**src/rtl/mem_access_stage.sv**
```systemverilog
// Memory-access pipeline stage: decodes loads/stores from the execute stage, runs a
// req/ack data-memory transaction with byte-lane alignment, and issues a registered writeback packet.
module mem_access_stage #(
    parameter int TIMEOUT_CYCLES = 255
) (
    input  logic        i_clk,
    input  logic        i_rst_n,
    input  logic        i_valid,
    input  logic [31:0] i_inst,
    input  logic [31:0] i_alu_result,
    input  logic [31:0] i_data_2,
    input  logic        i_mem_rw,
    input  logic [2:0]  i_load_store_mode,
    input  logic [1:0]  i_wb_sel,
    input  logic [31:0] i_pc_inc,
    input  logic        i_reg_wr_en,
    output logic        o_stall,
    output logic        o_dmem_req,
    output logic        o_dmem_we,
    output logic [31:0] o_dmem_addr,
    output logic [31:0] o_dmem_wdata,
    output logic [3:0]  o_dmem_be,
    input  logic        i_dmem_ack,
    input  logic [31:0] i_dmem_rdata,
    output logic        o_valid,
    output logic [31:0] o_wb_data,
    output logic [4:0]  o_wb_rd,
    output logic        o_wb_reg_wr_en,
    output logic        o_access_fault,
    output logic        o_bus_err
);

    typedef enum logic {
        ST_IDLE = 1'b0,
        ST_WAIT = 1'b1
    } state_t;

    localparam logic [7:0] CNT_LAST = 8'(TIMEOUT_CYCLES - 1);

    state_t      state_q, state_d;
    logic [7:0]  cnt_q;
    logic [31:0] addr_q;
    logic [31:0] wdata_q;
    logic [3:0]  be_q;
    logic        we_q;
    logic [2:0]  mode_q;
    logic [1:0]  off_q;
    logic [4:0]  rd_q;
    logic        wr_en_q;

    logic [1:0]  off;
    logic [2:0]  mode;
    logic        is_load, is_store, is_mem;
    logic        illegal_mode, misaligned, fault, good_mem;
    logic [3:0]  req_be;
    logic [31:0] req_wdata;
    logic [31:0] alu_wb_data;
    logic [31:0] load_data;
    logic        accept_good, accept_fault, accept_other;
    logic        done_ack, done_timeout;

    // Only rd is taken from the instruction word.
    logic unused_inst_bits;
    assign unused_inst_bits = ^{i_inst[31:12], i_inst[6:0]};

    assign off  = i_alu_result[1:0];
    assign mode = i_load_store_mode;

    assign is_load      = i_valid & ~i_mem_rw & (i_wb_sel == 2'b00);
    assign is_store     = i_valid & i_mem_rw;
    assign is_mem       = is_load | is_store;
    assign illegal_mode = (mode == 3'b011) | (mode == 3'b110) | (mode == 3'b111);
    assign misaligned   = ((mode[1:0] == 2'b01) & off[0]) | ((mode == 3'b010) & (off != 2'b00));
    assign fault        = is_mem & (illegal_mode | misaligned);
    assign good_mem     = is_mem & ~fault;

    // Store lane placement; loads always enable the full word.
    always_comb begin
        req_be    = 4'b1111;
        req_wdata = i_data_2;
        if (is_store) begin
            case (mode[1:0])
                2'b00: begin
                    req_be    = 4'b0001 << off;
                    req_wdata = {4{i_data_2[7:0]}};
                end
                2'b01: begin
                    req_be    = off[1] ? 4'b1100 : 4'b0011;
                    req_wdata = {2{i_data_2[15:0]}};
                end
                default: begin
                    req_be    = 4'b1111;
                    req_wdata = i_data_2;
                end
            endcase
        end
    end

    always_comb begin
        case (i_wb_sel)
            2'b01:   alu_wb_data = i_alu_result;
            2'b10:   alu_wb_data = i_pc_inc;
            default: alu_wb_data = 32'h0;
        endcase
    end

    // Shift the addressed lane down, then extend according to the latched mode.
    always_comb begin
        logic [31:0] r;
        r = i_dmem_rdata >> {off_q, 3'b000};
        case (mode_q)
            3'b000:  load_data = {{24{r[7]}}, r[7:0]};
            3'b100:  load_data = {24'h0, r[7:0]};
            3'b001:  load_data = {{16{r[15]}}, r[15:0]};
            3'b101:  load_data = {16'h0, r[15:0]};
            default: load_data = r;
        endcase
    end

    always_ff @(posedge i_clk or negedge i_rst_n) begin
        if (!i_rst_n) state_q <= ST_IDLE;
        else          state_q <= state_d;
    end

    always_comb begin
        state_d      = state_q;
        o_stall      = 1'b0;
        accept_good  = 1'b0;
        accept_fault = 1'b0;
        accept_other = 1'b0;
        done_ack     = 1'b0;
        done_timeout = 1'b0;
        case (state_q)
            ST_IDLE: begin
                if (good_mem) begin
                    accept_good = 1'b1;
                    o_stall     = 1'b1;
                    state_d     = ST_WAIT;
                end else if (fault) begin
                    accept_fault = 1'b1;
                end else if (i_valid) begin
                    accept_other = 1'b1;
                end
            end
            ST_WAIT: begin
                o_stall = 1'b1;
                // An ack in the final allowed cycle still wins over the timeout.
                if (i_dmem_ack) begin
                    done_ack = 1'b1;
                    state_d  = ST_IDLE;
                end else if (cnt_q == CNT_LAST) begin
                    done_timeout = 1'b1;
                    state_d      = ST_IDLE;
                end
            end
            default: state_d = ST_IDLE;
        endcase
    end

    // Bus outputs are gated by state so reset drops them without waiting for a clock.
    assign o_dmem_req   = (state_q == ST_WAIT);
    assign o_dmem_we    = o_dmem_req & we_q;
    assign o_dmem_be    = o_dmem_req ? be_q : 4'b0000;
    assign o_dmem_addr  = o_dmem_req ? addr_q : 32'h0;
    assign o_dmem_wdata = o_dmem_req ? wdata_q : 32'h0;

    always_ff @(posedge i_clk or negedge i_rst_n) begin
        if (!i_rst_n) begin
            cnt_q   <= 8'h0;
            addr_q  <= 32'h0;
            wdata_q <= 32'h0;
            be_q    <= 4'h0;
            we_q    <= 1'b0;
            mode_q  <= 3'b000;
            off_q   <= 2'b00;
            rd_q    <= 5'd0;
            wr_en_q <= 1'b0;
        end else if (accept_good) begin
            cnt_q   <= 8'h0;
            addr_q  <= {i_alu_result[31:2], 2'b00};
            wdata_q <= req_wdata;
            be_q    <= req_be;
            we_q    <= is_store;
            mode_q  <= mode;
            off_q   <= off;
            rd_q    <= i_inst[11:7];
            wr_en_q <= i_reg_wr_en;
        end else if (state_q == ST_WAIT) begin
            cnt_q <= cnt_q + 8'd1;
        end
    end

    always_ff @(posedge i_clk or negedge i_rst_n) begin
        if (!i_rst_n) begin
            o_valid        <= 1'b0;
            o_wb_data      <= 32'h0;
            o_wb_rd        <= 5'd0;
            o_wb_reg_wr_en <= 1'b0;
            o_access_fault <= 1'b0;
            o_bus_err      <= 1'b0;
        end else begin
            o_valid        <= 1'b0;
            o_access_fault <= 1'b0;
            o_bus_err      <= 1'b0;
            if (accept_other) begin
                o_valid        <= 1'b1;
                o_wb_data      <= alu_wb_data;
                o_wb_rd        <= i_inst[11:7];
                o_wb_reg_wr_en <= i_reg_wr_en;
            end else if (accept_fault) begin
                o_valid        <= 1'b1;
                o_access_fault <= 1'b1;
                o_wb_data      <= 32'h0;
                o_wb_rd        <= i_inst[11:7];
                o_wb_reg_wr_en <= 1'b0;
            end else if (done_ack) begin
                o_valid        <= 1'b1;
                o_wb_data      <= we_q ? 32'h0 : load_data;
                o_wb_rd        <= rd_q;
                o_wb_reg_wr_en <= wr_en_q & ~we_q;
            end else if (done_timeout) begin
                o_valid        <= 1'b1;
                o_bus_err      <= 1'b1;
                o_wb_data      <= 32'h0;
                o_wb_rd        <= rd_q;
                o_wb_reg_wr_en <= 1'b0;
            end
        end
    end

endmodule

```
**config.mk**
```make
export PLATFORM = ihp-sg13g2
export DESIGN_NAME = mem_access_stage
export DESIGN_NICKNAME = d
export VERILOG_FILES = /design/src/rtl/mem_access_stage.sv
export SDC_FILE = /design/constraint.sdc
export NUM_CORES = 1
export LEC_CHECK = 0
export BUFFER_PORTS_ARGS = -buffer_cell sg13g2_buf_2
export CAP_MARGIN = 20
export CORE_ASPECT_RATIO = 1.4
export CORE_MARGIN = 20
export CORE_UTILIZATION = 45
export CTS_BUF_LIST = sg13g2_buf_4
export CTS_CLUSTER_DIAMETER = 120
export DETAILED_ROUTE_END_ITERATION = 10
export PLACE_DENSITY_LB_ADDON = 0.1
export REMOVE_ABC_BUFFERS = 1
export SYNTH_ARGS = -nofsm -noshare
export SYNTH_HDL_FRONTEND = slang
export SYNTH_SLANG_ARGS = --single-unit
```
**constraint.sdc**
```tcl
create_clock -name i_clk -period 1.5 [get_ports i_clk]
set_input_delay 0.075 -clock i_clk [delete_from_list [all_inputs] [get_ports i_clk]]
set_output_delay 0.075 -clock i_clk [all_outputs]
set_load 0.02 [all_outputs]
```
---- Word-level counts from Yosys, hierarchy flattened ----
Cells that the tools add are included.
operators by class
  $add $sub $neg .......................... 1
  eq/ne operators ......................... 11
  shifts and indexed selects .............. 2
  muxes and demuxes ....................... 52
  bitwise gates (word level) .............. 18
  reduce and logical (&&, ||, !) cells .... 6
operators by type and width
  operator                                                               count
  32-bit 2-to-1 mux                                                      8
  32-bit case mux with 2 select lines                                    2
  32-bit case mux with 4 select lines                                    1
  32-bit by 5-bit >> shifter with 32-bit output                          1
  1-bit 2-to-1 mux                                                       29
  5-bit 2-to-1 mux                                                       4
  8-bit 2-to-1 mux                                                       2
  3-bit equality test, second input constant                             4
  4-bit 2-to-1 mux                                                       3
  1-bit AND                                                              9
  8-bit by 1-bit adder with 8-bit output, second input constant          1
  8-bit equality test, second input constant                             1
  4-bit case mux with 2 select lines                                     1
  3-bit by 2-bit equality test with 1-bit output, second input constant  2
  1-bit OR                                                               5
  2-bit by 1-bit equality test with 1-bit output, second input constant  2
  2-bit zero test                                                        2
  1-bit NOT                                                              4
  1-bit case mux with 2 select lines                                     2
  2-bit nonzero test                                                     2
  4-bit nonzero test                                                     1
  1-bit by 2-bit << shifter with 4-bit output, first input constant      1
  3-bit by 1-bit equality test with 1-bit output, second input constant  1
  3-bit zero test                                                        1
  2-bit equality test, second input constant                             1
word-level totals
  register bits after elaboration ......... 128
  bits of input ports ..................... 171
  output and inout port bits .............. 112
  word-level logic and storage cells ...... 106

---- Longest topological paths before layout ----
Gate-level depths: netlist of the first run.
  depth in word-level cells ............... 11
  mapped depth ............................ 10
  gate-level depth less buffers ........... 7

---- Worst setup path after synthesis of the first run ----
OpenSTA, ideal clock, no wires.
  path kind ............................... reg2reg
  start ................................... register cnt_q[5]
  end ..................................... register o_wb_data[4]
  library setup time ...................... 0.121 ns
  data arrival time ....................... 1.041 ns
  required time ........................... 1.379 ns
  path slack .............................. 0.338 ns
  stages on the path, launching flop included .. 10
  buffers on the path ..................... 3
  clock period less this slack ............ 1.162 ns
  cell sequence ........................... dfrbpq_1 -> nand4_1 -> nor3_2 -> o21ai_1 -> buf_4 -> nor2b_2 -> buf_8 -> buf_16 -> a221oi_1 -> inv_1
on the way
  word-level cells in the longest chain between the ends .. 5
RTL lines
  what                          line  text
  from (decl)                   41    logic [7:0] cnt_q;
  from (signal assigned)        189   cnt_q <= cnt_q + 8'd1;
  8-bit equality test           151   end else if (cnt_q == CNT_LAST) begin
  1-bit 2-to-1 mux              151
  1-bit 2-to-1 mux              148   if (i_dmem_ack) begin
  1-bit 2-to-1 mux              133   case (state_q)
  4-bit nonzero test (no line)  --
  to (signal assigned)          207   o_wb_data <= alu_wb_data;
  to (signal assigned)          218   o_wb_data <= we_q ? 32'h0 : load_data;
  to (decl)                     26    output logic [31:0] o_wb_data,
No other way between the ends.
A chain may end at the register's enable or synchronous reset.

---- Worst setup path after layout of the first run ----
  start ................................... register off_q[1]
  end ..................................... register o_wb_data[13]
on the way
  word-level cells in the longest chain between the ends .. 6
RTL lines
  what                                           line  text
  from (decl)                                    47    logic [1:0] off_q;
  from (signal assigned)                         175   off_q <= 2'b00;
  from (signal assigned)                         185   off_q <= off;
  32-bit by 5-bit >> shifter with 32-bit output  110   r = i_dmem_rdata >> {off_q, 3'b000};
  32-bit case mux with 4 select lines            111   case (mode_q)
  32-bit 2-to-1 mux                              218
  32-bit 2-to-1 mux                              216   end else if (done_ack) begin
  32-bit 2-to-1 mux                              210   end else if (accept_fault) begin
  32-bit 2-to-1 mux                              205   if (accept_other) begin
No other way between the ends.

==> results of run 1 <==
power by group through the flow:
stage / logic (mW) / registers [mW] / clock network [mW]
2_1_floorplan: 1.17 / 6.12 / 0
5_1_grt: 2.65 / 6.04 / 2.30
3_3_place_gp: 2.19 / 5.99 / 0
6_report: 2.44 / 5.98 / 2.11
4_1_cts: 2.43 / 5.98 / 2.13
3_5_place_dp: 2.24 / 6.02 / 0
cell type report:
type / instances / area [um2]
Clock buffer: 49 / 711
Fill cell: 1334 / 9440
Inverter: 15 / 83.5
Multi-Input combinational cell: 518 / 5540
Sequential cell: 128 / 6270
Tie cell: 2 / 14.5
Timing Repair Buffer: 480 / 5150
layout by cell type, fill, tap and decap left out, types with 6 or more instances in the layout:
cell type / instances
sg13g2_a221oi_1: 17
sg13g2_xnor2_1: 6
sg13g2_buf_1: 85
sg13g2_mux2_1: 79
sg13g2_dfrbpq_1: 127
sg13g2_nand2_1: 46
sg13g2_and2_1: 75
sg13g2_nor2b_1: 35
sg13g2_buf_2: 271
sg13g2_dlygate4sd3_1: 109
sg13g2_inv_1: 14
sg13g2_or2_1: 8
sg13g2_nand3_1: 7
sg13g2_nor2_1: 48
sg13g2_buf_8: 8
sg13g2_buf_4: 56
sg13g2_a22oi_1: 49
sg13g2_a21oi_1: 56
sg13g2_nand2b_1: 7
sg13g2_o21ai_1: 65
metrics by stage:
| stage | TNS [ns] | utilization (%) | worst slack, ns | cell area [um2] |
|---|---|---|---|---|
| finish | 0 | 65.3 | 0.107 | 17800 |
| global route | 0 | 65.3 | 0.000498 | 17800 |
| CTS | 0 | 65.1 | 0.00731 | 17700 |
| detailed placement | 0 | 55.9 | 0.109 | 15200 |
| global placement | 0 | 55.9 | 0.137 | 15200 |
| floorplan | -251.79 | - | -2.78 | 11900 |
state kept, by name, summed over array words and instances, names as in the netlist, 2 cells and up:
signal / count
o_wb_data: 32
wdata_q: 32
addr_q: 30
cnt_q: 8
o_wb_rd: 5
rd_q: 5
be_q: 4
mode_q: 3
off_q: 2
logic make-up after synthesis:
kind of cell / Yosys count / synth area share (%)
AOI/OAI and AO/OA: 191 / 15.3
DFF: 128 / 49.9
other: 1 / 0.0577
and+or+nand+nor: 239 / 16.1
buffers and inverters: 80 / 6.12
muxes: 80 / 11.6
xor gates and xnor gates: 8 / 0.923
worst max-delay path by stage:
| stage | slack, ns | to | from | cells after the start |
|---|---|---|---|---|
| after global routing | 0.0005 | o_dmem_addr[20] | o_dmem_req | 6 |
| after detailed placement | 0.11 | o_wb_data[13] | i_wb_sel[1] | 6 |
| final | 0.11 | o_wb_data[13] | off_q[1] | 8 |
| after global placement | 0.14 | addr_q[29] | i_load_store_mode[0] | 8 |
| after floorplan | -2.78 | o_stall | o_dmem_req | 3 |
| after CTS | 0.007 | o_dmem_addr[3] | o_dmem_req | 6 |
routing by layer:
metal / share of wire, % / routed length, um
Metal3: 42 / 15400
Metal4: 3.7 / 1360
Metal5: 0.0027 / 1
Metal2: 54 / 19600
worst max-delay path, cell delays in order, from the launching register on:
cell and delay (ns):
sg13g2_dfrbpq_1 0.24, sg13g2_buf_1 0.16, sg13g2_buf_2 0.15, sg13g2_nor2b_1 0.27, sg13g2_a22oi_1 0.14, sg13g2_nor2_1 0.08, sg13g2_or2_1 0.09, sg13g2_a22oi_1 0.06
sg13g2_o21ai_1 0.06
what timing repair did:
item                       in CTS  in global routing
gates resized for setup         8                  6
hold buffers                  109                  0
setup endpoints to repair      50                 27
hold endpoints to repair      108                  0
gates cloned                    0                  0
setup buffers                   1                  2
pin swaps                       1                  2
==> flow_results.xml, run 1 <==
<?xml version="1.0" encoding="UTF-8"?>
<metrics>
  <group name="global_routing">
    <metric name="first_global_vias" unit="">7265</metric>
    <metric name="groute.usage.overall" unit="%">11.1</metric>
    <metric name="grt_first_pass_wirelength" unit="um">54400</metric>
    <metric name="grt_antenna_before_repair" unit="">0</metric>
    <metric name="grt.metal2_usage" unit="%">28.7</metric>
    <metric name="grt_start_max_net_pins" unit="">17</metric>
    <metric name="gr-total-overflow" unit="">0</metric>
    <metric name="metal3_usage" unit="%">16.5</metric>
    <metric name="gr-usage-metal4" unit="%">0.533</metric>
    <metric name="global_route.peak_usage_layer" unit="">Metal2</metric>
  </group>
  <group name="floorplanning">
    <metric name="tapCellCount" unit="">0</metric>
    <metric name="std_cell_rows" unit="">51</metric>
    <metric name="initial_core_util" unit="%">46.2</metric>
    <metric name="design.portCount" unit="">283</metric>
    <metric name="coreArea" unit="mm2">0.0272</metric>
    <metric name="die_w" unit="um">181</metric>
    <metric name="die-height" unit="um">238</metric>
    <metric name="dieArea" unit="mm2">0.0431</metric>
  </group>
  <group name="sta">
    <metric name="total_count_of_hold_check_failures_in_the_final_report" unit="">0</metric>
    <metric name="pins_over_their_fanout_limit" unit="">1</metric>
    <metric name="finalSetupViolCount" unit="">0</metric>
    <metric name="fmax" unit="GHz">0.718</metric>
    <metric name="crit_share_post_route" unit="%">92.9</metric>
    <metric name="report.final.slew_viol_count" unit="">0</metric>
    <metric name="finalCriticalPeriod" unit="ns">1.39</metric>
    <metric name="rsz_0062_raised_after_global_routing" unit="">no</metric>
    <metric name="fin_worst_skew" unit="ns">0.00994</metric>
    <metric name="worst_slew_pin_slew" unit="ns">0.589</metric>
    <metric name="max-slew-margin-rel" unit="%">76.5</metric>
    <metric name="hold-worst-slack" unit="ns">0.0211</metric>
  </group>
  <group name="drt">
    <metric name="drc_markers" unit="">0</metric>
    <metric name="routed_wire_length_per_instance" unit="um">30.5</metric>
    <metric name="drt_iter0_drc" unit="">419</metric>
    <metric name="ant_nets" unit="">0</metric>
    <metric name="vias" unit="">7036</metric>
    <metric name="via_per_inst" unit="">5.90</metric>
    <metric name="detailedRoute.firstPassIterationCount" unit="">5</metric>
    <metric name="postRouteWirelength" unit="um">36400</metric>
  </group>
  <group name="power_and_ir_drop">
    <metric name="power_switching_share" unit="%">23.4</metric>
    <metric name="power.share.sequential" unit="%">56.8</metric>
    <metric name="power.ir.vdd_worst" unit="mV">13.0</metric>
    <metric name="combPwrFrac" unit="%">23.2</metric>
    <metric name="p_per_area" unit="mW/mm2">593</metric>
    <metric name="totalPowerFinal" unit="mW">10.5</metric>
    <metric name="pwr-share-clk" unit="%">20.0</metric>
    <metric name="p_leak" unit="nW">736</metric>
    <metric name="internal-power" unit="mW">8.06</metric>
    <metric name="power_switching" unit="mW">2.46</metric>
  </group>
  <group name="setup_path">
    <metric name="ff2ff_path_depth" unit="">8</metric>
    <metric name="rr_endpoint" unit="">o_wb_data[13]</metric>
    <metric name="worst_setup_path_start_kind" unit="">flip-flop</metric>
    <metric name="setup.worst_path.class" unit="">reg2reg</metric>
    <metric name="ff2ff_setup_slack" unit="ns">0.11</metric>
    <metric name="critical_path_arrival" unit="ns">1.64</metric>
    <metric name="cp_max_fo" unit="">8</metric>
    <metric name="worst-endpoint-required" unit="ns">1.74</metric>
    <metric name="critical_path.reg2reg.startpoint" unit="">off_q[1]</metric>
    <metric name="critPathCaptureType" unit="">flip-flop</metric>
  </group>
  <group name="worst_hold_path">
    <metric name="hold_path_end" unit="">o_wb_data[19]</metric>
    <metric name="hold_path.class" unit="">in2reg</metric>
    <metric name="holdCritStartpoint" unit="">i_pc_inc[19]</metric>
    <metric name="number_of_instances_on_the_worst_hold_path" unit="">5</metric>
  </group>
  <group name="logic_synthesis">
    <metric name="synth.cell_area" unit="mm2">0.0126</metric>
    <metric name="synth_seq_area_share" unit="%">49.9</metric>
    <metric name="post_synthesis_mean_instance_area" unit="um2">17.3</metric>
    <metric name="synth.ff_latch_count" unit="">128</metric>
    <metric name="synth.top_cells.by_area" unit="">sg13g2_dfrbpq_1 (50%), sg13g2_mux2_1 (11%), sg13g2_and2_1 (5.4%)</metric>
    <metric name="synth.lib_cells_used.distinct" unit="">33</metric>
    <metric name="post-synth-top-area-fraction" unit="%">49.9</metric>
    <metric name="yosysTopAreaCell" unit="">sg13g2_dfrbpq_1</metric>
    <metric name="yosys_most_used_dff" unit="">sg13g2_dfrbpq_1</metric>
    <metric name="ys.warnings.count" unit="">1</metric>
    <metric name="syn-instance-count" unit="">727</metric>
    <metric name="post_synth_most_frequent_cells" unit="">sg13g2_dfrbpq_1 (128), sg13g2_mux2_1 (79), sg13g2_and2_1 (75)</metric>
    <metric name="synth.most_common_cell" unit="">sg13g2_dfrbpq_1</metric>
  </group>
  <group name="final_layout">
    <metric name="antenna_cells" unit="">0</metric>
    <metric name="layoutNonFillerInstCount" unit="">1192</metric>
    <metric name="post_route_cells_drive_above_1_share" unit="%">28.9</metric>
    <metric name="final_net_count" unit="">1365</metric>
    <metric name="layout-area-overhead-vs-synth" unit="%">41.2</metric>
  </group>
  <group name="clock_tree">
    <metric name="cts-htree-levels" unit="">5</metric>
    <metric name="cts-root-buf" unit="">sg13g2_buf_4</metric>
    <metric name="cts_tree" unit="">done</metric>
    <metric name="cts_buffer_depth" unit="">3</metric>
    <metric name="worst_skew_pair.late_latency" unit="ns">0.38</metric>
    <metric name="clk_pin_slew" unit="ns">0.04</metric>
    <metric name="cts_num_sinks" unit="">128</metric>
    <metric name="cts_buffers" unit="">49</metric>
  </group>
  <group name="run">
    <metric name="cap_viol_max_count" unit="">0</metric>
  </group>
  <group name="run_status">
    <metric name="violations" unit="">fanout limit</metric>
    <metric name="status" unit="">complete, but fails checks</metric>
  </group>
  <group name="placement">
    <metric name="place.detailed.instances" unit="">1031</metric>
    <metric name="placement.io_buffers" unit="">253</metric>
    <metric name="gp_congestion" unit="">0.595</metric>
    <metric name="dp_hpwl" unit="um">28000</metric>
  </group>
</metrics>
Power figures use the tool's default switching activity.
==> run 2: changes to the inputs <==
HOLD_SLACK_MARGIN = 0.08   (was default)
clock period = 1.6 ns   (was 1.5 ns; I/O delays follow)
==> run 2 against run 1 <==
The flow still finishes with violations (fanout limit). Hold slack gained 0.079 ns. Total power shrank 5.8%. Clock skew is 0.0023 ns lower. Critical path depth grew 2. Global-route usage increased by 0.061 points. Final cell count is 2.5% higher. Wire length increased by 0.35%. Via count rose by 1.6%. Count of clock-buffer cells in the layout unchanged. First-iteration DRC count is 0.48% higher. Utilization grew 1.4 points. Design area increased by 2.2%.
==> flow_results.xml, run 2 (same netlist as run 1, synthesis figures left out) <==
<?xml version="1.0" encoding="UTF-8"?>
<metrics>
  <group name="power_and_ir_drop">
    <metric name="p_leak" unit="nW">721</metric>
    <metric name="p_per_area" unit="mW/mm2">546</metric>
    <metric name="power.ir.vdd_worst" unit="mV">5.10</metric>
  </group>
  <group name="floorplanning">
    <metric name="std_cell_rows" unit="">51</metric>
    <metric name="coreArea" unit="mm2">0.0272</metric>
    <metric name="die-height" unit="um">238</metric>
    <metric name="die_w" unit="um">181</metric>
    <metric name="dieArea" unit="mm2">0.0431</metric>
    <metric name="tapCellCount" unit="">0</metric>
    <metric name="design.portCount" unit="">283</metric>
    <metric name="initial_core_util" unit="%">46.2</metric>
  </group>
  <group name="sta">
    <metric name="fin_worst_skew" unit="ns">0.00764</metric>
    <metric name="pins_over_their_fanout_limit" unit="">1</metric>
    <metric name="fmax" unit="GHz">0.650</metric>
    <metric name="total_count_of_hold_check_failures_in_the_final_report" unit="">0</metric>
    <metric name="crit_share_post_route" unit="%">96.1</metric>
    <metric name="finalCriticalPeriod" unit="ns">1.54</metric>
    <metric name="tns" unit="ns">0</metric>
    <metric name="report.final.slew_viol_count" unit="">0</metric>
    <metric name="max-slew-margin-rel" unit="%">78.3</metric>
    <metric name="rsz_0062_raised_after_global_routing" unit="">no</metric>
    <metric name="finalSetupViolCount" unit="">0</metric>
    <metric name="worst_slew_pin_slew" unit="ns">0.543</metric>
  </group>
  <group name="placement">
    <metric name="place.detailed.instances" unit="">1026</metric>
    <metric name="detailed_place.area" unit="mm2">0.0150</metric>
    <metric name="placement.io_buffers" unit="">253</metric>
    <metric name="gp_congestion" unit="">0.587</metric>
    <metric name="dp_hpwl" unit="um">27500</metric>
  </group>
  <group name="final_layout">
    <metric name="layoutNonFillerInstCount" unit="">1222</metric>
    <metric name="final_common_cell" unit="">sg13g2_buf_2</metric>
    <metric name="mostFrequentLayoutCells" unit="">sg13g2_buf_2 (269), sg13g2_dlygate4sd3_1 (141), sg13g2_dfrbpq_1 (127), sg13g2_buf_1 (93), sg13g2_mux2_1 (79)</metric>
    <metric name="antenna_cells" unit="">0</metric>
    <metric name="final_net_count" unit="">1395</metric>
    <metric name="post-route-cell-area" unit="mm2">0.0182</metric>
    <metric name="final.fill_count" unit="">1303</metric>
    <metric name="top_regs" unit="">o_wb_data: 32 flops, wdata_q: 32 flops, addr_q: 30 flops</metric>
    <metric name="final_core_util" unit="%">66.7</metric>
    <metric name="layout-area-overhead-vs-synth" unit="%">44.3</metric>
    <metric name="post_route_cells_drive_above_1_share" unit="%">27.6</metric>
  </group>
  <group name="global_routing">
    <metric name="grt.metal2_usage" unit="%">29.7</metric>
    <metric name="grt_start_max_net_pins" unit="">17</metric>
    <metric name="metal3_usage" unit="%">16.2</metric>
    <metric name="grt_first_pass_wirelength" unit="um">54800</metric>
    <metric name="groute.usage.overall" unit="%">11.1</metric>
    <metric name="gr-total-overflow" unit="">0</metric>
    <metric name="global_route.peak_usage_layer" unit="">Metal2</metric>
    <metric name="first_global_vias" unit="">7341</metric>
    <metric name="grt_antenna_before_repair" unit="">0</metric>
    <metric name="gr-usage-metal4" unit="%">0.215</metric>
  </group>
  <group name="run_status">
    <metric name="violations" unit="">fanout limit</metric>
    <metric name="status" unit="">complete, but fails checks</metric>
  </group>
  <group name="setup_path">
    <metric name="path_cells" unit="">dlygate4sd3_1, buf_2, a21oi_1, or2_1, nand3_1, buf_4, buf_1, buf_2, mux2_1, dlygate4sd3_1</metric>
    <metric name="cp_max_fo" unit="">6</metric>
    <metric name="critical_path_arrival" unit="ns">1.79</metric>
    <metric name="ff2ff_setup_slack" unit="ns">0.10</metric>
    <metric name="worst-endpoint-required" unit="ns">1.85</metric>
    <metric name="critPathCaptureType" unit="">flip-flop</metric>
    <metric name="slowest_stage" unit="">sg13g2_dlygate4sd3_1</metric>
    <metric name="setup.worst_path.class" unit="">in2reg</metric>
    <metric name="critPathMaxStageDelay" unit="ns">0.39</metric>
    <metric name="worst_setup_path_start_kind" unit="">input port</metric>
  </group>
  <group name="drt">
    <metric name="drc_markers" unit="">0</metric>
    <metric name="drt_iter0_drc" unit="">421</metric>
    <metric name="detailedRoute.firstPassIterationCount" unit="">5</metric>
    <metric name="routed_wire_length_per_instance" unit="um">29.9</metric>
    <metric name="routedLengthmetal2" unit="um">20000</metric>
    <metric name="wl_metal4" unit="um">1080</metric>
    <metric name="postRouteWirelength" unit="um">36500</metric>
    <metric name="wl_metal3" unit="um">15400</metric>
    <metric name="ant_nets" unit="">0</metric>
    <metric name="vias" unit="">7146</metric>
    <metric name="via_per_inst" unit="">5.85</metric>
  </group>
  <group name="clock_tree">
    <metric name="cts-htree-levels" unit="">5</metric>
    <metric name="worst_skew_pair.late_latency" unit="ns">0.38</metric>
    <metric name="cts_num_sinks" unit="">128</metric>
    <metric name="cts-root-buf" unit="">sg13g2_buf_4</metric>
    <metric name="cts_buffer_depth" unit="">3</metric>
    <metric name="cts_tree" unit="">done</metric>
    <metric name="cts_buffers" unit="">49</metric>
    <metric name="clk_pin_slew" unit="ns">0.04</metric>
  </group>
  <group name="worst_hold_path">
    <metric name="hold_path.class" unit="">in2reg</metric>
  </group>
  <group name="run">
    <metric name="cap_viol_max_count" unit="">0</metric>
  </group>
</metrics>
-- run 2: cell types whose count changed in the layout (fill, tap and decap cells not counted) --
cell                  delta
sg13g2_dlygate4sd3_1    +32
sg13g2_buf_1             +8
sg13g2_buf_8             -7
sg13g2_buf_2             -2
sg13g2_buf_4             -1
sg13g2_nand2b_1          -1
sg13g2_nand2b_2          +1
sg13g2_nor2_1            -1
sg13g2_nor2_2            +1
-- run 2: final timing paths --
check,start,to,cells after the start
min in group asynchronous,i_rst_n,wdata_q[3],3
hold reg to reg,wdata_q[21],wdata_q[21],2
setup / recovery,i_load_store_mode[1],mode_q[0],10
setup reg to reg,cnt_q[5],o_wb_rd[4],7
max in group asynchronous,i_rst_n,addr_q[24],4
hold / removal,i_alu_result[0],be_q[1],4
-- run 2: per-stage QoR --
step | hold slack [ns] | setup slack, ns | total power [mW]
final | 0.0998 | 0.0619 | 9.92
after global routing | 0.0867 | 0.00362 | 10.3
after CTS | 0.0876 | 0.000891 | 9.91
after detailed placement | 0.279 | 0.137 | 7.71
after global placement | 0.271 | 0.186 | 7.64
after floorplan | 0.177 | -2.68 | 6.83
-- run 2: timing repair --
item / CTS / global route
pin swaps: 0 / 1
gates resized for setup: 4 / 13
endpoints found under the hold margin: 122 / 1
hold buffers: 141 / 1
setup buffers: 0 / 6
endpoints found under the setup margin: 25 / 35
-- run 2: metal layers --
layer   vias up  share of wire, %
Metal5        -             0.052
Metal4        4               2.9
Metal3      169                42
Metal2     3347                55
Metal1     3626                 -
-- run 2: final cells by class --
type / instances / area, um2 / share of cell area (%)
Multi-Input combinational cell: 518 / 5540 / 30.5
Tie cell: 2 / 14.5 / 0.0800
Sequential cell: 128 / 6270 / 34.5
Clock buffer: 49 / 711 / 3.92
Timing Repair Buffer: 510 / 5530 / 30.5
Inverter: 15 / 83.5 / 0.460
-- run 2: where the power goes --
group,internal (mW),switching (mW)
combinational,1.19,1.17
sequential,5.31,0.294
clock,1.11,0.840
total,7.62,2.30
-- run 2: worst max-delay path: cells and delay by family --
| family | cells | cell delay [ns] |
|---|---|---|
| AOI/OAI and AO/OA | 1 | 0.04 |
| buffers and inverters | 6 | 1.28 |
| muxes | 1 | 0.17 |
| and+or+nand+nor | 2 | 0.21 |
